===== config.mk =====
export PLATFORM = ihp-sg13g2
export DESIGN_NAME = button_event_decoder
export DESIGN_NICKNAME = d
export VERILOG_FILES = /design/src/rtl/button_event_decoder_pkg.sv /design/src/rtl/button_event_decoder_edge_detect.sv /design/src/rtl/button_event_decoder.sv
export SDC_FILE = /design/constraint.sdc
export NUM_CORES = 1
export LEC_CHECK = 0
export BUFFER_PORTS_ARGS = -buffer_cell sg13g2_buf_2
export CORE_MARGIN = 25
export CORE_UTILIZATION = 54
export DETAILED_ROUTE_END_ITERATION = 6
export PLACE_DENSITY = 0.76
export SETUP_SLACK_MARGIN = 0.15
export SLEW_MARGIN = 10
export SYNTH_ARGS = -nofsm -noshare
export SYNTH_HDL_FRONTEND = slang
export SYNTH_SLANG_ARGS = --single-unit

===== constraint.sdc =====
create_clock -name clkIn -period 1.5 [get_ports clkIn]
set_clock_uncertainty 0.1 [all_clocks]
set_input_delay 0 -clock clkIn [delete_from_list [all_inputs] [get_ports clkIn]]
set_output_delay 0 -clock clkIn [all_outputs]
set_load 0.05 [all_outputs]

===== src/rtl/button_event_decoder_pkg.sv =====
// button_event_decoder_pkg: shared state encoding and parameter range helper for the button decoder.
package button_event_decoder_pkg;
  typedef enum logic [1:0] {
    ST_IDLE      = 2'd0,
    ST_PRESSED   = 2'd1,
    ST_LONG_HELD = 2'd2
  } state_t;
  function automatic bit cnt_legal(input longint unsigned v, input longint unsigned lo, input int w);
    return v >= lo && v <= (64'd1 << w) - 64'd1;
  endfunction
endpackage


===== src/rtl/button_event_decoder_edge_detect.sv =====
// edge_detect: one-cycle delayed copy of a level plus single-cycle rise/fall strobes.
module edge_detect (
  input  logic i_clk,
  input  logic i_rst,
  input  logic i_sig,
  output logic o_rise,
  output logic o_fall
);
  logic r_q;
  always_ff @(posedge i_clk) r_q <= i_rst ? 1'b0 : i_sig;
  assign o_rise = i_sig & ~r_q;
  assign o_fall = ~i_sig & r_q;
endmodule


===== src/rtl/button_event_decoder.sv =====
// button_event_decoder: turns a debounced button level into press/release/click/long/repeat pulses.
module button_event_decoder
  import button_event_decoder_pkg::*;
#(
  parameter int          CNT_W      = 24,
  parameter int unsigned LONG_CNT   = 24'hFF_FFFF,
  parameter int unsigned REPEAT_CNT = 24'h3F_FFFF,
  parameter bit          REPEAT_EN  = 1'b1
) (
  input  logic clkIn,
  input  logic rstIn,
  input  logic buttonIn,
  output logic heldOut,
  output logic pressOut,
  output logic releaseOut,
  output logic clickOut,
  output logic longPressOut,
  output logic repeatOut
);
  if (!cnt_legal(LONG_CNT, 2, CNT_W)) begin : g_bad_long
    $error("LONG_CNT must be in 2..2^CNT_W-1");
  end
  if (!cnt_legal(REPEAT_CNT, 1, CNT_W)) begin : g_bad_repeat
    $error("REPEAT_CNT must be in 1..2^CNT_W-1");
  end
  localparam logic [CNT_W-1:0] LONG_LAST = CNT_W'(LONG_CNT - 1);
  localparam logic [CNT_W-1:0] REP_LAST  = CNT_W'(REPEAT_CNT - 1);
  logic w_rise, w_fall;
  state_t r_state;
  logic [CNT_W-1:0] r_timer;
  logic r_held, r_press, r_release, r_click, r_long, r_repeat;
  edge_detect u_edge (
    .i_clk (clkIn),
    .i_rst (rstIn),
    .i_sig (buttonIn),
    .o_rise(w_rise),
    .o_fall(w_fall)
  );
  // A fall is tested before the timer match in every state so release always wins a tie.
  always_ff @(posedge clkIn) begin
    if (rstIn) begin
      r_state   <= ST_IDLE;
      r_timer   <= '0;
      r_held    <= 1'b0;
      r_press   <= 1'b0;
      r_release <= 1'b0;
      r_click   <= 1'b0;
      r_long    <= 1'b0;
      r_repeat  <= 1'b0;
    end else begin
      r_press   <= 1'b0;
      r_release <= 1'b0;
      r_click   <= 1'b0;
      r_long    <= 1'b0;
      r_repeat  <= 1'b0;
      case (r_state)
        ST_IDLE: if (w_rise) begin
          r_state <= ST_PRESSED;
          r_timer <= '0;
          r_press <= 1'b1;
          r_held  <= 1'b1;
        end
        ST_PRESSED: if (w_fall) begin
          r_state   <= ST_IDLE;
          r_timer   <= '0;
          r_held    <= 1'b0;
          r_release <= 1'b1;
          r_click   <= 1'b1;
        end else if (r_timer == LONG_LAST && buttonIn) begin
          r_state <= ST_LONG_HELD;
          r_timer <= '0;
          r_long  <= 1'b1;
        end else r_timer <= r_timer + 1'b1;
        ST_LONG_HELD: if (w_fall) begin
          r_state   <= ST_IDLE;
          r_timer   <= '0;
          r_held    <= 1'b0;
          r_release <= 1'b1;
        end else if (REPEAT_EN && r_timer == REP_LAST && buttonIn) begin
          r_timer  <= '0;
          r_repeat <= 1'b1;
        end else r_timer <= REPEAT_EN ? r_timer + 1'b1 : '0;
        default: begin
          r_state <= ST_IDLE;
          r_timer <= '0;
          r_held  <= 1'b0;
        end
      endcase
    end
  end
  assign heldOut      = r_held;
  assign pressOut     = r_press;
  assign releaseOut   = r_release;
  assign clickOut     = r_click;
  assign longPressOut = r_long;
  assign repeatOut    = r_repeat;
endmodule


==> metrics.md, run 1 <==
| Metric | Value |
|---|---|
| Type of the most critical hold path | input pin to flop |
| CP Capture Point | r_timer[23]$_SDFFE_PP0P_ |
| Syn Inst Count | 199 |
| Residual DRC count | 0 |
| Final min period | 1.39 ns |
| Post-DRT Antenna Nets | 0 |
| Data arrival time of the critical path | ~1.4 ns |
| Slowest stage delay, CP | roughly 0.23 ns |
| Antenna Cells | 0 |
| Critical Path Most Common Cell | nand4_1 |
| Top-count cell post-synth | dfrbpq_1 |
| Total track usage | 0.0473 |
| Required time worst endpoint | about 1.5 ns |
| DR vias/cell | approximately 5.5 |
| Max-fanout violation count | 0 |
| Critical path peak fanout | 4 |
| Core area | around 0.0058 sq mm |
| Io pins | 9 |
| Filler cells | 298 |
| Final Slew Violations | 0 |
| Final Cycle Share | 0.925 |
| CTS Buf Count | 9 |
| Most frequent cells after synthesis | dfrbpq_1, nor2_1, nand2_1, nand4_1, nor3_1 |
| Detail Route Metal3 WL | about 2.2 mm |
| WHS | 0.203 ns |
| Crit start category | flop |
| Initial cell density of the core | 0.558 |
| Cell taking the most area after synthesis | dfrbpq_1 |
| R2R Path End | r_timer[23]$_SDFFE_PP0P_ |
| Rel. slew slack | 0.906 |
| Post-synthesis sequential area ratio | 0.502 |
| Layout cell share with drive strength beyond 1 | 0.161 |
| # rows | 20 |
| Cells traversed along the worst timing path | nand4_1 > nor4_2 > nand4_1 > buf_2 > or3_1 > a221oi_1 |
| DR WL/cell | 18.7 um |
| Mean post-synth cell area | between 15 and 20 sq um |
| Fin. Hold Viols | 0 |
| RSZ-0062 raised after global routing | true |
| Critical path startpoint | r_timer[11]$_SDFFE_PP0P_ |
| Dpl cells | approximately 260 |
| First-pass GRT wire length | about 8.4 mm |
| Detailed placer's ending HPWL | ~3.9 mm |
| Worst R2R Start | r_timer[11]$_SDFFE_PP0P_ |
| Cells on worst reg2reg path | 6 |
| Via count | between 1500 and 2000 |
| Vias in the first global route | 1480 |
| Synth Register Bits | 33 |
| Synthesized cell area | around 0.0032 sq mm |
| Max VDD drop | ~3.9 mV |
| Layout area overhead | 24.4% |
| F_max | 721 MHz |
| N_taps | 0 |
| Root Driver | buf_4 |
| Leakage | approximately 0.12 uW |
| Crit path capture type | flop |
| H-tree levels | 3 |
| Worst slack at placement | roughly 0.073 ns |
| DRT Pass-1 Iters | 4 |
| Clk buf depth | 2 |
| Final wirelength | roughly 5.4 mm |
| Largest net degree at the start of global routing | 9 |
| Pwr per Cell Area | 438 mW/mm^2 |
| Port-buffer cells | 8 |
| Die X | approximately 130 um |
| Netlist cell types | 32 |
| # Max-Cap Violations | 0 |
| Predominant post-synthesis flop cell | dfrbpq_1 |
| Sink Count | 33 |
| Insertion delay to the later sink of the worst-skew pair | between 0.2 and 0.25 ns |
| Slew of the pin with the lowest slew margin | between 0.2 and 0.25 ns |
| Antenna violations before repair | 0 |
| Placement Cell Area | 0.00363 sq mm |
| Metal4 WL | approximately 120 um |
| Top cells by area, synth | dfrbpq_1, nor2_1, nand4_1, nand2_1, nor3_1 |
| Worst setup path class | flop to flop |
| R2r setup slk | between 0.1 and 0.15 ns |
| Clk pin slew, worst setup/hold paths | approximately 0.040 ns |
| Setup ws final | ~0.11 ns |
| Ys Warns | 1 |
| Overflow after GRT | 0 |
| DRT Metal2 WL | 3.08 mm |
| Full die area | approximately 0.016 sq mm |
| Result of the run | finished, final reports clean |
| Layout Nets | around 280 |
| Non-filler cells, final | about 290 |
| Final non-filler cell area | 0.00400 sq mm |
| DR top layer | Metal4 |
| Iteration-0 DRC Markers | 100 |
| GP Congestion | roughly 0.48 |
| Final setup vio count | 0 |
| Crit-path slowest cell | nor4_2 |
| Die Y-Extent | 127 um |
| CTS tree | built |
| Synth top area share | 0.502 |
[worst min-delay path by stage]
stage	start	end	slack (ns)	depth (start not counted)
after detailed placement	rstIn	heldOut$_SDFFE_PP0P_	0.07	2
after global placement	rstIn	heldOut$_SDFFE_PP0P_	0.06	2
after floorplan	buttonIn	u_edge.r_q$_SDFF_PP0_	0.007	2
after CTS	rstIn	heldOut$_SDFFE_PP0P_	0.21	3
after global routing	rstIn	heldOut$_SDFFE_PP0P_	0.20	3
final	rstIn	heldOut$_SDFFE_PP0P_	0.20	3
[report_power, final]
part	switching (uW)	internal [uW]
Combinational	66.9	34.6
Sequential	5.49	1200
Clock	212	233
Total	284	1470
[layout make-up]
class	instances	area [sq um]	share of cell area
Clock inverter	7	38.1	0.00952
Clock buffer	9	131	0.0326
Inverter	10	54.4	0.0136
Timing Repair Buffer	45	392	0.0979
Multi-Input combinational cell	149	1530	0.381
Sequential cell	33	1620	0.406
Tie cell	33	240	0.0598
[critical path, delay by kind of cell (launching register included)]
family	cells	cell delay (ns)
simple gates	4	0.66
flops	1	0.20
compound gates	1	0.16
buf+inv	1	0.12
[metal layers]
layer,vias to the layer above,GRT usage
Metal1,861,-
Metal2,696,0.125
Metal3,30,0.0707
Metal4,0,0
Metal5,-,0
[registers in the layout, indices dropped and copies added (netlist names)]
signal and flops:
heldOut 1, r_timer 24, repeatOut 1, r_state 2, clickOut 1, longPressOut 1, u_edge.r_q 1, releaseOut 1
pressOut 1
[metrics by stage]
step | utilization | power [uW] | TNS, ns
global route | 0.694 | 1830 | -0.0122
CTS | 0.679 | 1760 | 0
global placement | 0.629 | 1310 | 0
floorplan | - | 1290 | -0.0880
finish | 0.694 | 1750 | 0
detailed placement | 0.629 | 1310 | 0
[cells in the final DEF, fill, tap and decap left out, drive strengths merged, types with 3 or more instances in the layout]
cell type	count
inv	17
nor2b	6
and2	3
xor2	7
o21ai	11
nand2	19
nand2b	9
xnor2	6
or2	5
nor2	20
nand4	13
nor4	8
dfrbpq	33
buf	52
a221oi	3
nand3	9
nor3	12
tiehi	33
a21oi	6
nand3b	3
[cell families after synthesis]
family / share of synthesized area
AND/OR/NAND/NOR: 0.325
flip-flops: 0.502
AO/OA/AOI/OAI: 0.0738
buffers and inverters: 0.0378
XOR/XNOR: 0.0586
other: 0.00225
[repair_timing]
item                                   CTS  global route
setup buffers                            9             3
resized for setup                        8            14
pin swaps                                8            21
setup endpoints to repair               25            28
endpoints found under the hold margin   11             0
hold buffers                             2             0
(Power assumes the default switching activity.)
==> run 2: changes to the inputs <==
--- a/config.mk
+++ b/config.mk
@@ -8,3 +8,3 @@
 export BUFFER_PORTS_ARGS = -buffer_cell sg13g2_buf_2
-export CORE_MARGIN = 25
+export CORE_MARGIN = 17
 export CORE_UTILIZATION = 54
@@ -12,2 +12,3 @@
 export PLACE_DENSITY = 0.76
+export RECOVER_POWER = 25
 export SETUP_SLACK_MARGIN = 0.15
--- a/constraint.sdc
+++ b/constraint.sdc
@@ -4,2 +4,2 @@
 set_output_delay 0 -clock clkIn [all_outputs]
-set_load 0.05 [all_outputs]
+set_load 0.005 [all_outputs]
==> run 2 against run 1 <==
  * Setup slack better by 0.0049 ns
  * Sequential share of layout area down 0.20 points
  * Design area up 0.72%
  * Sequential power about the same
  * Critical endpoint is now r_timer[9]$_SDFFE_PP0P_
==> metrics.md, run 2 (synthesized netlist as in run 1, its figures left out) <==
| Metric | Value |
|---|---|
| Placement Cell Area | 0.00360 sq mm |
| Clk pin slew, worst setup/hold paths | about 0.040 ns |
| R2r setup slk | 0.12 ns |
| First-pass GRT wire length | 9.32 mm |
| CP Capture Point | r_timer[9]$_SDFFE_PP0P_ |
| Type of the most critical hold path | flop to flop |
| Non-filler cells, final | around 290 |
| Crit path capture type | flop |
| Rel. slew slack | 0.903 |
| Layout Nets | between 200 and 300 |
| Metal2 usage | 0.180 |
| Data arrival time of the critical path | roughly 1.4 ns |
| Setup ws final | between 0.1 and 0.15 ns |
| Die Y-Extent | 111 um |
| CTS Buf Count | 9 |
| Metal4 Use GR | 0 |
| Metal3 Use GR | 0.0959 |
| Via count | 1662 |
| # rows | 19 |
| Full die area | approximately 0.012 sq mm |
| Io pins | 9 |
| Max FFs per register | 24 |
| Total track usage | 0.0663 |
| Most frequent cells in the layout | tiehi, buf_1, dfrbpq_1 |
| Final Slew Violations | 0 |
| Post-DRT Antenna Nets | 0 |
| Worst R2R Start | r_timer[12]$_SDFFE_PP0P_ |
| Worst slack at placement | 0.00325 ns |
| Crit start category | flop |
| Overflow after GRT | 0 |
| Global route hottest layer | Metal2 |
| Root Driver | buf_4 |
| Result of the run | finished, final reports clean |
| Slowest stage delay, CP | between 0.2 and 0.25 ns |
| Layout cell share with drive strength beyond 1 | 0.168 |
| GP Congestion | around 0.44 |
| DR vias/cell | about 5.8 |
| # Max-Cap Violations | 0 |
| Largest register by flop count | r_timer |
| Max-fanout violation count | 0 |
| DRT Pass-1 Iters | 4 |
| DR WL/cell | between 15 and 20 um |
| Insertion delay to the later sink of the worst-skew pair | around 0.22 ns |
| Iteration-0 DRC Markers | about 160 |
| Critical Path Most Common Cell | nand4_1 |
| Core area | about 0.0055 sq mm |
| Port-buffer cells | 8 |
| Critical path peak fanout | 6 |
| Clk buf depth | 2 |
| H-tree levels | 3 |
| F_max | around 720 MHz |
| Detailed placer's ending HPWL | around 3.9 mm |
| Worst setup path class | flop to flop |
| Leakage | ~0.11 uW |
| Antenna violations before repair | 0 |
| Initial cell density of the core | 0.584 |
| Fin. Hold Viols | 0 |
| Final non-filler cell area | 0.00403 sq mm |
| CTS tree | built |
| Pwr per Cell Area | approximately 430 mW/mm^2 |
| Largest net degree at the start of global routing | 9 |
| Die X | approximately 110 um |
| Cells on worst reg2reg path | 7 |
| Max VDD drop | between 4 and 5 mV |
| Crit-path slowest cell | nor4_2 |
| Required time worst endpoint | ~1.5 ns |
| Slew of the pin with the lowest slew margin | ~0.24 ns |
| Antenna Cells | 0 |
| RSZ-0062 raised after global routing | true |
| Residual DRC count | 0 |
| Final Cycle Share | 0.921 |
| Critical path startpoint | r_timer[12]$_SDFFE_PP0P_ |
| Largest regs | r_timer (24), r_state (2) |
| Dpl cells | 252 |
| R2R Path End | r_timer[9]$_SDFFE_PP0P_ |
| Sink Count | 33 |
| Cells traversed along the worst timing path | nand4_1 > nor4_2 > nand4_1 > buf_2 > a21oi_2 > buf_8 > o21ai_1 |
| Commonest non-fill, non-tap cell in the layout | tiehi |
| Final wirelength | approximately 5.6 mm |
| Final setup vio count | 0 |
| Final min period | around 1.4 ns |
| Layout area overhead | 25.3% |
| Vias in the first global route | approximately 1600 |
| N_taps | 0 |
run 2: power by group:
part	switching [uW]	total [uW]	internal [uW]
Clock	211	444	233
Sequential	6.28	1210	1200
Combinational	64.5	102	37.9
Total	281	1750	1470
run 2: area by class of cell:
class                      count  area [sq um]
clock buffer                   9           131
clock inverter                 7          38.1
fill                         253          1480
inverter                      10          54.4
multi-input combinational    149          1540
sequential                    33          1630
tie                           33           240
timing repair buffer          45           401
run 2: worst min-delay path by stage:
stage	from	to	cells after the start
floorplan	buttonIn	u_edge.r_q$_SDFF_PP0_	2
global placement	buttonIn	u_edge.r_q$_SDFF_PP0_	3
detailed placement	buttonIn	pressOut$_SDFF_PP0_	3
CTS	u_edge.r_q$_SDFF_PP0_	pressOut$_SDFF_PP0_	1
global route	u_edge.r_q$_SDFF_PP0_	pressOut$_SDFF_PP0_	1
finish	u_edge.r_q$_SDFF_PP0_	pressOut$_SDFF_PP0_	1
run 2: through the flow:
step / hold WS, ns / total power (uW) / setup TNS, ns / util
after global placement: 0.116 / 1300 / 0 / 0.653
after detailed placement: 0.122 / 1300 / 0 / 0.653
after floorplan: 0.00664 / 1280 / -0.0880 / -
after CTS: 0.212 / 1750 / 0 / 0.707
after global routing: 0.231 / 1820 / 0 / 0.731
final: 0.211 / 1750 / 0 / 0.731
run 2: repair_timing:
item / 4_1_cts / 5_1_grt
endpoints found under the hold margin: 9 / 0
gates resized for setup: 10 / 21
setup buffers: 10 / 6
hold buffers: 2 / 0
setup endpoints to repair: 23 / 28
pin swaps: 7 / 19
run 2: critical path, delay by kind of cell, from the launching register on:
kind | cells | cell delay, ns
AND/OR/NAND/NOR | 3 | 0.54
AO/OA/AOI/OAI | 2 | 0.18
flip-flops | 1 | 0.20
buffers and inverters | 2 | 0.24
run 2: metal layers:
layer | up-vias | wire length, um
Metal5 | - | 0
Metal2 | 743 | 3090
Metal1 | 859 | -
Metal4 | 0 | 309
Metal3 | 60 | 2230
==> run 3: changes to the inputs <==
Settings changed: CORE_UTILIZATION 54 to 55, SYNTH_HIERARCHICAL set to 1.
==> run 3 against run 2 <==
  * Setup slack got worse by 0.086 ns
  * Critical path depth up 2
  * Critical path type unchanged
  * Die area up 10%
  * Cell count is 24% higher
  * Power increased by 6.1%
  * Largest cell class is now multi-input gates
  * Maximum frequency shrank 5.9%
  * Sequential power about the same
==> metrics.md, run 3 <==
| Metric | Value |
|---|---|
| DRT Metal2 WL | between 3 and 4 mm |
| Non-filler cells, final | about 360 |
| Total track usage | 0.0737 |
| Largest register by flop count | r_timer |
| Final Util | 0.734 |
| # Max-Cap Violations | 0 |
| Slew of the pin with the lowest slew margin | between 0.3 and 0.4 ns |
| WHS | roughly 0.22 ns |
| Vias in the first global route | a little over 2000 |
| CTS tree | built |
| Final setup vio count | 0 |
| RSZ-0062 raised after global routing | true |
| H-tree levels | 3 |
| Final Slew Violations | 0 |
| Netlist cell types | 32 |
| Sink Count | 33 |
| Overflow after GRT | 0 |
| Most frequent cells after synthesis | dfrbpq_1, nor2_1, a21o_1, o21ai_1, nand2_1 |
| Crit start category | flop |
| Layout area overhead | 27.4% |
| Critical path peak fanout | 4 |
| Mean post-synth cell area | between 15 and 20 sq um |
| Top-count cell post-synth | dfrbpq_1 |
| DRT Pass-1 Iters | 4 |
| DR vias/cell | 6.06 |
| Largest net degree at the start of global routing | 9 |
| First-pass GRT wire length | 11.5 mm |
| Via count | around 2200 |
| Io pins | 9 |
| Ys Warns | 4 |
| Root Driver | buf_4 |
| Post-synthesis sequential area ratio | 0.431 |
| Antenna violations before repair | 0 |
| Pwr per Cell Area | 389 mW/mm^2 |
| Final min period | 1.47 ns |
| Insertion delay to the later sink of the worst-skew pair | between 0.2 and 0.25 ns |
| Post-DRT Antenna Nets | 0 |
| Initial cell density of the core | 0.576 |
| Layout cell share with drive strength beyond 1 | 0.169 |
| Most frequent cells in the layout | buf_1, tiehi, inv_1 |
| Die Y-Extent | around 120 um |
| Synthesized cell area | 0.00375 sq mm |
| Max-fanout violation count | 0 |
| N_taps | 0 |
| Residual DRC count | 0 |
| Largest regs | r_timer (24), r_state (2) |
| Required time worst endpoint | around 1.5 ns |
| Crit path capture type | flop |
| Top cells by area, synth | dfrbpq_1, a21o_1, o21ai_1, nor2_1, a22oi_1 |
| Fin. Hold Viols | 0 |
| DR WL/cell | 20.3 um |
| Port-buffer cells | 8 |
| Antenna Cells | 0 |
| Type of the most critical hold path | flop to flop |
| Dpl cells | 308 |
| Synth top area share | 0.431 |
| F_max | 681 MHz |
| Syn Inst Count | ~240 |
| Final Cycle Share | 0.979 |
| Core area | approximately 0.0065 sq mm |
| Die X | approximately 120 um |
| Leakage | about 0.14 uW |
| Metal4 WL | around 530 um |
| Rel. slew slack | 0.868 |
| Layout Nets | between 300 and 400 |
| Clk pin slew, worst setup/hold paths | 0.05 ns |
| Worst setup path class | flop to flop |
| Final wirelength | a little over 7 mm |
| # rows | 21 |
| CTS Buf Count | 9 |
| Detailed placer's ending HPWL | between 4 and 5 mm |
| Full die area | 0.0136 sq mm |
| Data arrival time of the critical path | around 1.5 ns |
| Synth Register Bits | 33 |
| Cell taking the most area after synthesis | dfrbpq_1 |
| Detail Route Metal3 WL | about 3 mm |
| Max VDD drop | ~2.1 mV |
| Predominant post-synthesis flop cell | dfrbpq_1 |
| GP Congestion | 0.440 |
| Clk buf depth | 2 |
| Iteration-0 DRC Markers | around 220 |
| Max FFs per register | 24 |
| Result of the run | finished, final reports clean |
| Commonest non-fill, non-tap cell in the layout | buf_1 |
run 3: cell count changes after synthesis, moves of 4 or more:
cell / before / now
a21o_1: 1 / 21
nand3_1: 9 / 4
xnor2_1: 6 / 1
xor2_1: 7 / 2
o21ai_1: 11 / 21
a22oi_1: 2 / 15
nor2_1: 20 / 26
nand4_1: 13 / 9
inv_1: 10 / 19
nor3_1: 12 / 3
run 3: cell type report:
class / count / area, sq um
Fill cell: 295 / 1730
Tie cell: 33 / 240
Sequential cell: 33 / 1630
Clock inverter: 7 / 38.1
Clock buffer: 9 / 131
Timing Repair Buffer: 74 / 757
Multi-Input combinational cell: 180 / 1880
Inverter: 19 / 103
run 3: per-layer routing:
| metal | share of wire | global-route usage | up-vias |
|---|---|---|---|
| Metal1 | - | - | 1083 |
| Metal2 | 0.51 | 0.198 | 975 |
| Metal3 | 0.42 | 0.108 | 90 |
| Metal4 | 0.074 | 0.000699 | 2 |
| Metal5 | 0.0033 | 0 | - |
run 3: cell families after synthesis:
group / count (synthesis) / share of synthesized area
XOR/XNOR: 3 / 0.0116
buffers and inverters: 29 / 0.0759
flip-flops: 33 / 0.431
AND/OR/NAND/NOR: 106 / 0.269
AO/OA/AOI/OAI: 71 / 0.209
other: 2 / 0.00387
run 3: repair_timing:
action                                  CTS  global route
gates cloned                              0             0
endpoints found under the hold margin    12             0
endpoints found under the setup margin   24            26
setup buffers                            12            16
pin swaps                                14             9
hold buffers                              3             0
resized for setup                        17            17
run 3: path summary, 6_finish.rpt:
check                                         startpoint                  endpoint  cells after the start  slack, ns
worst max-delay path            r_timer[21]$_SDFFE_PP0P_  r_timer[21]$_SDFFE_PP0P_                      9       0.03
worst max register to register  r_timer[21]$_SDFFE_PP0P_  r_timer[21]$_SDFFE_PP0P_                      9       0.03
worst min register to register      heldOut$_SDFFE_PP0P_      heldOut$_SDFFE_PP0P_                      2       0.22
worst min-delay path                heldOut$_SDFFE_PP0P_      heldOut$_SDFFE_PP0P_                      2       0.22
run 3: power breakdown:
part	total (uW)	switching, uW	internal (uW)
Combinational	157	86.2	71.0
Clock	463	229	234
Sequential	1240	13.6	1230
run 3: metrics by stage:
step                setup TNS, ns  total power (uW)  instance area, sq um  worst slack (ns)
floorplan                       0              1340                  4010            0.0904
global placement                0              1370                  4190            0.0492
detailed placement              0              1380                  4190            0.0372
CTS                             0              1850                  4580             0.148
global route               -0.286              1930                  4780           -0.0579
finish                          0              1860                  4780            0.0317
run 3: worst max-delay path: stages (launching register included):
cell and delay [ns]:
dfrbpq_2 0.21, nand4_1 0.20, nor4_2 0.14, buf_2 0.14, buf_2 0.10, a21oi_2 0.10, buf_1 0.11, buf_1 0.07
o21ai_1 0.09, nand3b_1 0.09
